--- src/rtl/tap_ctrl_regs.sv ---
// tap_ctrl_regs: IEEE 1149.1 TAP controller with IR, BYPASS, IDCODE and USER data registers
module tap_ctrl_regs #(
    parameter int                  IR_WIDTH     = 4,
    parameter int                  DR_WIDTH     = 8,
    parameter logic [31:0]         IDCODE_VAL   = 32'h1000_0001,
    parameter logic [IR_WIDTH-1:0] INSTR_IDCODE = IR_WIDTH'(1),
    parameter logic [IR_WIDTH-1:0] INSTR_USER   = IR_WIDTH'(2)
) (
    input  logic                clk,
    input  logic                TRST_n,
    input  logic                TMS,
    input  logic                TDI,
    output logic                TDO,
    output logic                tdo_en,
    output logic [3:0]          state_obs,
    output logic [IR_WIDTH-1:0] instr,
    input  logic [DR_WIDTH-1:0] user_in,
    output logic [DR_WIDTH-1:0] user_out,
    output logic                user_update
);
    typedef enum logic [3:0] {
        TLR       = 4'd0,
        RTI       = 4'd1,
        SEL_DR    = 4'd2,
        CAP_DR    = 4'd3,
        SHIFT_DR  = 4'd4,
        EXIT1_DR  = 4'd5,
        PAUSE_DR  = 4'd6,
        EXIT2_DR  = 4'd7,
        UPDATE_DR = 4'd8,
        SEL_IR    = 4'd9,
        CAP_IR    = 4'd10,
        SHIFT_IR  = 4'd11,
        EXIT1_IR  = 4'd12,
        PAUSE_IR  = 4'd13,
        EXIT2_IR  = 4'd14,
        UPDATE_IR = 4'd15
    } state_t;

    state_t state, state_nxt;
    logic [IR_WIDTH-1:0] ir_shift;
    logic [31:0] id_shift;
    logic [DR_WIDTH-1:0] user_shift;
    logic bypass_reg, sel_idcode, sel_user, dr_tdo, user_wr;

    assign sel_idcode = instr == INSTR_IDCODE;
    assign sel_user   = instr == INSTR_USER;
    assign user_wr    = state == UPDATE_DR && sel_user;

    // TAP state register
    always_ff @(posedge clk)
        state <= !TRST_n ? TLR : state_nxt;

    // TAP next-state decode driven by TMS
    always_comb begin
        state_nxt = state;
        case (state)
            TLR:                       state_nxt = TMS ? TLR : RTI;
            RTI, UPDATE_DR, UPDATE_IR: state_nxt = TMS ? SEL_DR : RTI;
            SEL_DR:                    state_nxt = TMS ? SEL_IR : CAP_DR;
            SEL_IR:                    state_nxt = TMS ? TLR : CAP_IR;
            CAP_DR, SHIFT_DR:          state_nxt = TMS ? EXIT1_DR : SHIFT_DR;
            EXIT1_DR:                  state_nxt = TMS ? UPDATE_DR : PAUSE_DR;
            PAUSE_DR:                  state_nxt = TMS ? EXIT2_DR : PAUSE_DR;
            EXIT2_DR:                  state_nxt = TMS ? UPDATE_DR : SHIFT_DR;
            CAP_IR, SHIFT_IR:          state_nxt = TMS ? EXIT1_IR : SHIFT_IR;
            EXIT1_IR:                  state_nxt = TMS ? UPDATE_IR : PAUSE_IR;
            PAUSE_IR:                  state_nxt = TMS ? EXIT2_IR : PAUSE_IR;
            EXIT2_IR:                  state_nxt = TMS ? UPDATE_IR : SHIFT_IR;
            default:                   state_nxt = TLR;
        endcase
    end

    // Instruction shift register and active instruction
    always_ff @(posedge clk) begin
        if (!TRST_n) begin
            ir_shift <= '0;
            instr    <= INSTR_IDCODE;
        end else begin
            case (state)
                TLR:       instr    <= INSTR_IDCODE;
                CAP_IR:    ir_shift <= IR_WIDTH'(2'b01);
                SHIFT_IR:  ir_shift <= {TDI, ir_shift[IR_WIDTH-1:1]};
                UPDATE_IR: instr    <= ir_shift;
                default:   ;
            endcase
        end
    end

    // Capture and shift of whichever data register the instruction selects
    always_ff @(posedge clk) begin
        if (!TRST_n) begin
            bypass_reg <= 1'b0;
            id_shift   <= '0;
            user_shift <= '0;
        end else if (state == CAP_DR) begin
            if (sel_idcode)
                id_shift <= IDCODE_VAL;
            else if (sel_user)
                user_shift <= user_in;
            else
                bypass_reg <= 1'b0;
        end else if (state == SHIFT_DR) begin
            if (sel_idcode)
                id_shift <= {TDI, id_shift[31:1]};
            else if (sel_user)
                user_shift <= DR_WIDTH'({TDI, user_shift} >> 1);
            else
                bypass_reg <= TDI;
        end
    end

    // USER parallel output and its one-cycle write strobe
    always_ff @(posedge clk) begin
        if (!TRST_n) begin
            user_out    <= '0;
            user_update <= 1'b0;
        end else begin
            user_update <= user_wr;
            if (user_wr)
                user_out <= user_shift;
        end
    end

    assign dr_tdo    = sel_idcode ? id_shift[0] : sel_user ? user_shift[0] : bypass_reg;
    assign TDO       = state == SHIFT_IR ? ir_shift[0] : state == SHIFT_DR ? dr_tdo : 1'b0;
    assign tdo_en    = state == SHIFT_IR || state == SHIFT_DR;
    assign state_obs = state;
endmodule

--- config.mk ---
export PLATFORM = ihp-sg13g2
export DESIGN_NAME = tap_ctrl_regs
export DESIGN_NICKNAME = d
export VERILOG_FILES = /design/src/rtl/tap_ctrl_regs.sv
export SDC_FILE = /design/constraint.sdc
export NUM_CORES = 1
export LEC_CHECK = 0
export BUFFER_PORTS_ARGS = -buffer_cell sg13g2_buf_1
export CAP_MARGIN = 5
export CORE_MARGIN = 20
export CORE_UTILIZATION = 53
export CTS_CLUSTER_SIZE = 4
export DETAILED_ROUTE_END_ITERATION = 8
export GPL_ROUTABILITY_DRIVEN = 0
export PLACE_DENSITY = 0.77
export SYNTH_ARGS = -nofsm -noshare
export SYNTH_HDL_FRONTEND = slang
export SYNTH_SLANG_ARGS = --single-unit
--- constraint.sdc ---
create_clock -name clk -period 1.07 [get_ports clk]
set_input_delay 0 -clock clk [delete_from_list [all_inputs] [get_ports clk]]
set_output_delay 0 -clock clk [all_outputs]
set_load 0.01 [all_outputs]
Word-level counts from Yosys, hierarchy flattened --
Index checks and enable logic that the tools add are counted.
Word-level totals: flip-flop bits (word level) 62, input bits 12
Cells by class: equal/unequal tests 25, multiplexer cells 35, reductions and logical operators 12
Operator list (number):
- $mux 32 | 4
- $mux 8 | 6
- $pmux 4 s12 | 1
- $eq 4x4->1 const B | 8
- $eq 4x3->1 const B | 4
- $mux 4 | 4
- $ne 2x2->1 const B | 8
- $pmux 4 s2 | 2
- $mux 1 | 13
- $eq 4x2->1 const B | 3
- $reduce_and 5->1 | 2
- $eq 4x1->1 const B | 2
- $mux 2 | 3
- $mux 3 | 2
- $reduce_bool 2->1 | 3
- $logic_not 4->1 | 1
- $reduce_or 2->1 | 2
- $reduce_and 3->1 | 1
- $reduce_or 3->1 | 1
- $logic_and 1x1->1 | 1
- $logic_or 1x1->1 | 1

Depth between registers and ports, before layout --
Gate-level depths: netlist (run 1).
depth after elaboration 5, depth in mapped cells 7

Worst setup path after synthesis (run 1) --
No wires, ideal clock.
kind flip-flop to flip-flop, from register state[3], in the netlist state_obs[3], to register user_out[0], library setup time 117 ps, arrival 965 ps, required time 953 ps, path slack -12 ps, stages on the path, launching flop included 7, period minus slack after synthesis 1082 ps, cells stage by stage dfrbpq_1 > buf_16 > nor2b_2 > nand4_1 > buf_4 > mux2_1 > and2_1
On the way: word-level cells in the longest chain between the ends 2
RTL lines:
- start: declaration | line 40 | state_t state, state_nxt;
- start signal: assignment | line 52 | state <= !TRST_n ? TLR : state_nxt;
- $eq 4x4->1 | line 48 | assign user_wr = state == UPDATE_DR && sel_user;
- $logic_and 1x1->1 | line 48
- end signal: assignment | line 121 | user_out <= user_shift;
- end: declaration | line 18 | output logic [DR_WIDTH-1:0] user_out,
Every way passes these cells. A chain may end at the register's enable or synchronous reset.

Worst setup path after layout (run 1) --
from register state[0], in the netlist state_obs[0], to output TDO
On the way: word-level cells in the longest chain between the ends 3, elaborated cells between the ends (all ways) 4, those cells by class 2 x eq/ne; 2 x mux
RTL lines:
- $eq 4x3->1 | line 126 | assign TDO = state == SHIFT_IR ? ir_shift[0] : state == SHIFT_DR ? dr_tdo : 1'b0;
- $mux 1 | line 126
- $mux 1 * | line 126
- end: declaration | line 13 | output logic TDO,
Mark *: on every way between the ends. The rest lies on a longest branch, timed or not.

==> metrics.md, run 1 <==
| Metric | Value |
|---|---|
| Initial antenna violation count | 0 |
| DRT iter0 DRCs | 235 |
| Top FF cell, synth | dfrbpq_1 |
| Type of element capturing the critical path | primary output |
| Most flop-heavy register | id_shift |
| Final ANT Viol Nets | 0 |
| Synth cell types | 31 |
| Clock Sinks | 62 |
| Top Registers | id_shift: 32 flops, user_out: 8 flops, user_shift: 8 flops |
| Max reg flops | 32 |
| CTS tree | built |
| Largest net degree at the start of global routing | 17 |
| Relative slew margins | 0.923 |
| Largest family of logic cells by synthesized area | simple AND/OR/NAND/NOR gates |
| Max-fanout violation count | 1 |
| Tap cells | 0 |
| Least-Margin Pin Slew | 0.192 ns |
| Grt total ovfl | 0 |
| DIE WIDTH | 147 um |
| Synth top area cells | dfrbpq_1 50%, o21ai_1 7.5%, a21oi_1 7.1%, nand4_1 6.7%, mux2_1 2.7% |
| MaxCap Viol Count | 0 |
| Clock Path Buffers | 2 |
| Post-DP HPWL | 8.09 mm |
| Fin crit share | 1.17 |
| CP Data Required Time | 1.07 ns |
| Starting Density | 0.556 |
| Clock latency on the worst-skew pair | 0.33 ns |
| YS warnings | 1 |
| First-pass detailed-route iteration total | 4 |
| Final max-slew violation count | 0 |
| Critical path peak fanout | 2 |
| GRT Total Usage | 0.0740 |
| Sequential-to-total area share from yosys stat | 0.505 |
| Detailed Route WL | 12.4 mm |
| Vias per cell | 5.89 |
| Die area | 21500 um^2 |
| Synth top area share | 0.505 |
| Syn Inst Count | 352 |
| H-Tree Level Count | 4 |
| Pwr Total | 5.40 mW |
| FF+latch count, synth | 62 |
| Tmin final | 1.26 ns |
| Status | finished, violations left |
| Failing checks | fanout limit, setup timing |
| Pwr dens | 672 nW/um^2 |
| Post-route cell area | 8030 um^2 |
| Multi-input combinational cell area | 2470 um^2 |
| RSZ-0062 raised after global routing | yes |
| Inserted Diodes | 0 |
| Synthesized cell area | 6010 um^2 |
| TritonCTS Buffers | 17 |
| Routed WL per cell | 23.0 um |
| Vias | 3183 |
| Final critical-path setup slack | -0.185 ns |
| Area grow syn2layout | 33.5% |
| FF+latch area | 3040 um^2 |
| Die Height | 147 um |
| Avg Cell Area, Syn | 17.1 um^2 |
| First-pass GRT wire length | 18.3 mm |
| Critical path arrival | 1.26 ns |
| Number of placed I/O pins | 31 |
| Compound-Gate Fraction of Synth Area | 0.168 |
| Vias in the first global route | 3001 |
| Hold crit path type | in -> reg |
| P_leak | 239 nW |
| Peak VDD IR | 7780 uV |
| Endpoints failing hold | 0 |
| Final setup vio count | 50 |
| Total Nets Final | 539 |
| Highest clock rate | 797 MHz |
| Cell taking the most area after synthesis | dfrbpq_1 |
| Buffers on Ports | 30 |
| Placed cell areas | 6820 um^2 |
| Clock skew | 0.00300 ns |
| # rows | 27 |
| Share of cells above drive strength 1 | 0.161 |
| Clk slew on worst S/H paths | 0.03 ns |
| Fill cell count | 447 |
| Simple-Gate Fraction of Synth Area | 0.207 |
| Proportion of synthesized area in mux cells | 0.0272 |
| DRC Markers | 0 |
| Core area | 10800 um^2 |
| Final hold slack | 0.297 ns |
| CP Launch Type | register |
| Critical path class | reg -> out |
| Final core utilization | 0.742 |
| Clock root buffer | buf_4 |
| Pre-CTS WS | -0.0616 ns |
| Xor and xnor area share after synthesis | 0.00241 |
[worst max-delay path, stage by stage, from the launching register on]
cell      delay [ns]
dfrbpq_2        0.19
nor3_2          0.13
and2_2          0.16
buf_8           0.08
nand3b_1        0.11
o21ai_1         0.14
buf_2           0.12
[layout by cell type, fill, tap and decap left out, types with 4 or more instances in the layout]
cell type,instances
a21oi_1,45
a22oi_1,6
and2_1,9
and4_1,7
buf_1,85
buf_2,19
buf_4,9
buf_8,38
dfrbpq_1,58
dfrbpq_2,4
dlygate4sd3_1,11
inv_1,9
mux2_1,8
nand2_1,11
nand3_1,10
nand4_1,37
nor2_1,8
nor2b_1,6
nor3_1,11
o21ai_1,50
or2_1,5
tiehi,62
[per-stage QoR]
stage	instances	TNS, ns
2_1_floorplan	413	0
3_3_place_gp	473	-0.0219
3_5_place_dp	473	-1.01
4_1_cts	522	-1.45
5_1_grt	540	-8.63
6_report	540	-5.15
[power breakdown]
part | switching, mW | total, mW | internal (mW)
logic | 0.160 | 0.290 | 0.130
registers | 0.00576 | 3.15 | 3.14
clock network | 0.695 | 1.96 | 1.27
[routing by layer]
layer	global-route usage	routed length (um)	up-vias
Metal1	-	-	1636
Metal2	0.196	6470	1431
Metal3	0.110	5170	112
Metal4	0	759	4
Metal5	0	30	-
[cells by family (layout without fill, tap and decap cells)]
kind of cell    Yosys count  after routing
other cells               1             62
buf+inv                  46            173
xor+xnor                  1              1
mux                       9              9
compound gates          108            108
simple gates            125            125
flops                    62             62
[cell usage after synthesis, types with 8 or more instances]
cell type,instances
buf_2,10
nor2_1,9
and2_1,11
nand4_1,37
inv_1,9
buf_1,14
mux2_1,9
nand2_1,12
o21ai_1,50
a21oi_1,47
and4_1,8
nand3_1,10
nor3_1,13
dfrbpq_1,62
[final cells by class]
| class | count | share of cell area |
|---|---|---|
| sequential | 62 | 0.379 |
| clock buffer | 30 | 0.0605 |
| clock inverter | 2 | 0.00136 |
| inverter | 9 | 0.00700 |
| multi-input combinational | 243 | 0.308 |
| timing repair buffer | 132 | 0.188 |
| tie | 62 | 0.0560 |
[what timing repair did]
| action | 4_1_cts | 5_1_grt |
|---|---|---|
| hold endpoints to repair | 14 | 0 |
| pin swaps | 6 | 29 |
| resized for setup | 19 | 51 |
| endpoints found under the setup margin | 37 | 61 |
| setup buffers | 6 | 20 |
| hold buffers | 11 | 0 |
[final timing paths]
| check | to | slack (ns) | startpoint | cells past startpoint |
|---|---|---|---|---|
| worst max-delay path | TDO | -0.19 | state_obs[0] | 6 |
| worst min-delay path | id_shift[31] | 0.30 | TDI | 4 |
| worst max register to register | id_shift[0] | -0.16 | state_obs[0] | 9 |
| worst min register to register | id_shift[27] | 0.31 | id_shift[27] | 2 |
Note: power is estimated with default switching activity, not from simulation.
==> run 2: changes to the inputs <==
Settings changed: PLACE_DENSITY 0.77 to 0.8.
Clock period 1.07 ns to 1.15 ns, I/O delays scaled along.
==> run 2 against run 1 <==
Highest routed layer unchanged. Worst setup slack better by 0.17 ns. Largest cell class unchanged. Utilization down 3.9 points. Wire length decreased by 4.6%. Sequential cell count stayed put. Combinational power fell by 22%. Critical endpoint is now id_shift[9]. Largest power group unchanged. The flow still finishes with violations (fanout limit, setup timing).
==> metrics.md, run 2 (same netlist as run 1, synthesis figures left out) <==
| Metric | Value |
|---|---|
| Final max-slew violation count | 0 (unchanged) |
| Type of element capturing the critical path | register |
| Number of placed I/O pins | 31 (unchanged) |
| Failing checks | fanout limit, setup timing |
| Clock root buffer | buf_4 |
| Worst Hold Depth | 4 (unchanged) |
| Reg2Reg Depth | 7 (-2) |
| Starting Density | 0.556 (unchanged) |
| GRT Total Usage | 0.0752 (+0.00116) |
| Max-fanout violation count | 1 (unchanged) |
| Die area | 21500 um^2 (unchanged) |
| Largest net degree at the start of global routing | 17 (unchanged) |
| Relative slew margins | 0.899 (-0.0247) |
| Clock Path Buffers | 2 (unchanged) |
| CP Data Required Time | 1.35 ns (+0.28 ns) |
| Grt total ovfl | 0 (unchanged) |
| Most common cell after layout, fill and taps aside | buf_1 |
| Critical path class | reg -> reg |
| Highest clock rate | 857 MHz |
| Critical path peak fanout | 8 (+6) |
| Final setup vio count | 2 (-96%) |
| Area grow syn2layout | 26.5% |
| Final ANT Viol Nets | 0 (unchanged) |
| Clk slew on worst S/H paths | 0.03 ns (about the same) |
| Most frequent cells in the layout | 83 x buf_1, 62 x tiehi, 54 x dfrbpq_1, 50 x o21ai_1, 47 x a21oi_1 |
| First-pass detailed-route iteration total | 4 (unchanged) |
| Tmin final | 1.17 ns |
| Share of cells above drive strength 1 | 0.139 (-0.0221) |
| Vias in the first global route | 3071 (+2.3%) |
| Peak VDD IR | 7580 uV (-2.7%) |
| Hold crit path type | in -> reg |
| Hold Startpoint | TRST_n |
| Placed cell areas | 6720 um^2 (-1.5%) |
| Clock skew | 0.00479 ns (+0.00178 ns) |
| CTS tree | built |
| Top Registers | id_shift: 32 flops, user_out: 8 flops, user_shift: 8 flops |
| Most flop-heavy register | id_shift |
| Fin crit share | 1.02 |
| TritonCTS Buffers | 17 (unchanged) |
| Tap cells | 0 (unchanged) |
| Critical path arrival | 1.37 ns (+0.11 ns) |
| Least-Margin Pin Slew | 0.254 ns (+0.0620 ns) |
| H-Tree Level Count | 4 (unchanged) |
| DIE WIDTH | 147 um (unchanged) |
| Total Nets Final | 537 (-0.37%) |
| DRT iter0 DRCs | 203 (-14%) |
| CP Launch Type | register |
| Endpoints failing hold | 0 (unchanged) |
| Final core utilization | 0.703 (-0.0390) |
| Max reg flops | 32 (unchanged) |
| Pwr dens | 631 nW/um^2 (-6.1%) |
| Vias | 3199 (+0.50%) |
| Post-DP HPWL | 8.21 mm (+1.5%) |
| First-pass GRT wire length | 18.7 mm (+2.1%) |
| Clock latency on the worst-skew pair | 0.33 ns (about the same) |
| Core area | 10800 um^2 (unchanged) |
| Detailed Route WL | 11.9 mm (-4.6%) |
| Clock Sinks | 62 (unchanged) |
| Final critical-path setup slack | -0.0173 ns (+0.168 ns) |
| Routed WL per cell | 22.6 um (-1.9%) |
| Pwr Total | 4.80 mW (-11%) |
| Placed Instances | 472 (-0.21%) |
| DRC Markers | 0 (unchanged) |
| RSZ-0062 raised after global routing | yes |
| Die Height | 147 um (unchanged) |
| MaxCap Viol Count | 0 (unchanged) |
| # rows | 27 (unchanged) |
| Inserted Diodes | 0 (unchanged) |
| Hold EP | user_update |
| Status | finished, violations left |
| Reg-to-reg setup timing slack | -0.02 ns (+0.14 ns) |
| P_leak | 247 nW (+3.4%) |
| Post-route cell area | 7610 um^2 (-5.3%) |
| Initial antenna violation count | 0 (unchanged) |
| Pre-CTS WS | -0.0215 ns (+0.0401 ns) |
| Vias per cell | 6.09 (+3.4%) |
| Buffers on Ports | 30 (unchanged) |
| Fin cells | 525 (-2.8%) |
| Reg2reg end | id_shift[9] |
| R2R Path Start | instr[1] |
==> run 2: cell types whose count changed in the layout (fill, tap and decap cells not counted), moves of 2 or more <==
cell and delta:
buf_8 -18, buf_2 +7, dfrbpq_1 -4, dfrbpq_2 +4, a21oi_1 +2, a21oi_2 -2, buf_1 -2, buf_4 -2
inv_1 +2
==> run 2: where the power goes <==
| part | internal, mW | switching, mW |
|---|---|---|
| logic | 0.0859 | 0.139 |
| clock network | 1.05 | 0.595 |
| registers | 2.93 | 0.00592 |
==> run 2: how the worst max path moves through the flow <==
stage / start / end / slack (ns)
final: instr[1] / id_shift[9] / -0.02
after global routing: state_obs[3] / TDO / -0.09
after CTS: instr[0] / TDO / 0.003
after detailed placement: state_obs[3] / id_shift[14] / -0.02
after global placement: state_obs[3] / id_shift[19] / 0.01
after floorplan: state_obs[3] / user_out[0] / 0.07
==> run 2: metal layers <==
metal   global-route usage  wire length [um]
Metal5                   0                 6
Metal4            0.000859               586
Metal3               0.112              4970
Metal2               0.199              6300
==> run 2: stage by stage <==
step / hold WS [ns] / TNS, ns
after detailed placement: 0.236 / -0.0510
after CTS: 0.279 / 0
after global placement: 0.237 / 0
after global routing: 0.296 / -0.394
final: 0.291 / -0.0334
after floorplan: 0.0855 / 0
==> run 2: critical path: stages, from the launching register on <==
cell and delay (ns):
dfrbpq_2 0.21, nand2b_1 0.15, buf_1 0.11, or2_1 0.11, buf_2 0.11, buf_4 0.10, o21ai_1 0.13, a21oi_1 0.11
==> run 2: timing repair <==
action,in CTS,in global routing
endpoints found under the setup margin,24,46
setup buffers,9,15
pin swaps,3,14
hold endpoints to repair,14,0
gates resized for setup,12,34
hold buffers,11,0
==> run 2: layout make-up <==
type	count	area, um^2
clock buffer	17	392
clock inverter	2	10.9
fill	511	3220
inverter	9	49.0
multi-input combinational	243	2460
sequential	62	3050
tie	62	450
timing repair buffer	130	1200
==> run 3: changes to the inputs <==
==> constraint.sdc (replaced) <==
create_clock -name clk -period 1.15 [get_ports clk]
set_input_delay 0 -clock clk [delete_from_list [all_inputs] [get_ports clk]]
set_output_delay 0 -clock clk [all_outputs]
set_load 0.05 [all_outputs]
==> run 3 against run 2 <==
Worst setup slack lost 0.084 ns. The flow still finishes with violations (fanout limit, setup timing). Combinational power grew 6%. Critical path type is now reg -> out. Utilization grew 0.57 points. First-iteration DRC count grew 0.99%. Die area is the same. Sequential share of layout area shrank 0.39 points. Total power grew 4.0%. Highest routed layer unchanged. Global-route usage shrank 0.093 points. Sequential power is essentially flat. Clock skew grew 0.0078 ns. Fmax shrank 6.7%.
==> metrics.md, run 3 (same netlist as run 1, synthesis figures left out) <==
| Metric | Value |
|---|---|
| R2R Path Start | state_obs[0] |
| Pwr Total | 5.00 mW (+4.0%) |
| Inserted Diodes | 0 (unchanged) |
| Final ANT Viol Nets | 0 (unchanged) |
| Total Nets Final | 523 (-2.6%) |
| RSZ-0062 raised after global routing | yes |
| First-pass detailed-route iteration total | 4 (unchanged) |
| Die area | 21500 um^2 (unchanged) |
| CP Data Required Time | 1.15 ns (-0.20 ns) |
| Share of cells above drive strength 1 | 0.141 (+0.00217) |
| Area grow syn2layout | 27.5% |
| End of the critical path | TDO |
| Most common cell after layout, fill and taps aside | buf_1 |
| Failing checks | fanout limit, setup timing |
| Clock skew | 0.0126 ns (+0.00785 ns) |
| GRT Total Usage | 0.0743 (-0.000931) |
| H-Tree Level Count | 4 (unchanged) |
| DRC Markers | 0 (unchanged) |
| Final max-slew violation count | 0 (unchanged) |
| Vias in the first global route | 3126 (+1.8%) |
| Core area | 10800 um^2 (unchanged) |
| Critical path arrival | 1.25 ns (-0.12 ns) |
| TritonCTS Buffers | 17 (unchanged) |
| DRT iter0 DRCs | 205 (+0.99%) |
| # rows | 27 (unchanged) |
| Final critical-path setup slack | -0.101 ns (-0.0839 ns) |
| Post-DP HPWL | 8.04 mm (-2.2%) |
| Hold Startpoint | user_in[7] |
| Die Height | 147 um (unchanged) |
| Critical path peak fanout | 3 (-5) |
| Critical path class | reg -> out |
| Final setup vio count | 1 (-1) |
| Largest net degree at the start of global routing | 17 (unchanged) |
| Endpoints failing hold | 0 (unchanged) |
| Reg2Reg Depth | 8 (+1) |
| Worst Hold Depth | 4 (unchanged) |
| Detailed Route WL | 11.6 mm (-2.0%) |
| Clock Sinks | 62 (unchanged) |
| Hold crit path type | in -> reg |
| Highest clock rate | 799 MHz (-6.7%) |
| Max reg flops | 32 (unchanged) |
| Type of element capturing the critical path | primary output |
| Vias per cell | 5.96 (-2.2%) |
| Routed WL per cell | 22.2 um (-1.8%) |
| CTS tree | built |
| Clock root buffer | buf_4 |
| DIE WIDTH | 147 um (unchanged) |
| Pwr dens | 652 nW/um^2 (+3.2%) |
| Reg2reg end | bypass_reg |
| Buffers on Ports | 30 (unchanged) |
| Final core utilization | 0.709 (+0.00570) |
| Grt total ovfl | 0 (unchanged) |
| CP Launch Type | register |
| Top Registers | id_shift: 32 flops, user_out: 8 flops, user_shift: 8 flops |
| Number of placed I/O pins | 31 (unchanged) |
| Starting Density | 0.556 (unchanged) |
| Tmin final | 1.25 ns (+0.0839 ns) |
| Peak VDD IR | 12300 uV (+62%) |
| Most frequent cells in the layout | 82 x buf_1, 62 x tiehi, 57 x dfrbpq_1, 50 x o21ai_1, 46 x a21oi_1 |
| Initial antenna violation count | 0 (unchanged) |
| Most flop-heavy register | id_shift |
| Reg-to-reg setup timing slack | 0 ns (+0.02 ns) |
| Relative slew margins | 0.905 (+0.00621) |
| Status | finished, violations left |
| First-pass GRT wire length | 18.5 mm (-0.85%) |
| Least-Margin Pin Slew | 0.239 ns (-0.0156 ns) |
| Vias | 3123 (-2.4%) |
| Fin crit share | 1.09 (+0.0730) |
| Crit. Startpoint | state_obs[0] |
| Max-fanout violation count | 1 (unchanged) |
| Clk slew on worst S/H paths | 0.03 ns (about the same) |
| Clock Path Buffers | 2 (unchanged) |
| P_leak | 252 nW (+1.9%) |
| MaxCap Viol Count | 0 (unchanged) |
| Tap cells | 0 (unchanged) |
| Clock latency on the worst-skew pair | 0.33 ns (about the same) |
-- run 3: how the worst min path moves through the flow --
stage	to	slack (ns)
final	user_shift[7]	0.02
after global routing	user_shift[7]	0.04
after CTS	user_shift[7]	0.01
after detailed placement	state_obs[2]	0.26
after global placement	state_obs[2]	0.24
after floorplan	state_obs[2]	0.09
-- run 3: cell type report --
cell class	count	area (um^2)
clock buffers	30	486
clock inverters	2	10.9
fillers	482	3160
inverters	9	50.8
multi-input cells	243	2470
flip-flops and latches	62	3050
tie cells	62	450
repair buffers	116	1160
-- run 3: report_power, final --
part / switching (mW) / total (mW) / internal [mW]
clock: 0.651 / 1.83 / 1.18
sequential: 0.00531 / 2.93 / 2.93
combinational: 0.148 / 0.239 / 0.0907
total: 0.804 / 5.00 / 4.19
-- run 3: what timing repair did --
item / in CTS / in global routing
resized for setup: 6 / 38
setup endpoints to repair: 3 / 59
setup buffers: 11 / 11
hold endpoints to repair: 14 / 0
hold buffers: 10 / 0
pin swaps: 6 / 9
-- run 3: critical path: stages (launching register included) --
cell and delay [ns]:
dfrbpq_2 0.19, nor3_2 0.10, and2_2 0.14, buf_8 0.08
nand3b_1 0.10, o21ai_1 0.17, buf_8 0.13
-- run 3: metal layers --
| metal | vias to the layer above | wire length, um | GRT usage | part of all wire |
|---|---|---|---|---|
| Metal5 | - | 62 | 0 | 0.0053 |
| Metal2 | 1409 | 6130 | 0.190 | 0.53 |
| Metal1 | 1597 | - | - | - |
| Metal4 | 8 | 563 | 0.00236 | 0.048 |
| Metal3 | 109 | 4870 | 0.115 | 0.42 |
-- run 3: through the flow --
| step | setup WS, ns | cells | hold slack, ns | instance area, um^2 | setup TNS, ns |
|---|---|---|---|---|---|
| after global placement | 0.0302 | 463 | 0.237 | 6700 | 0 |
| after CTS | -0.0848 | 516 | 0.0146 | 7470 | -0.938 |
| final | -0.101 | 524 | 0.0229 | 7670 | -0.101 |
| after floorplan | -0.00438 | 413 | 0.0855 | 6490 | -0.00438 |
| after global routing | -0.197 | 524 | 0.0370 | 7670 | -0.535 |
| after detailed placement | 0.00628 | 463 | 0.255 | 6700 | 0 |
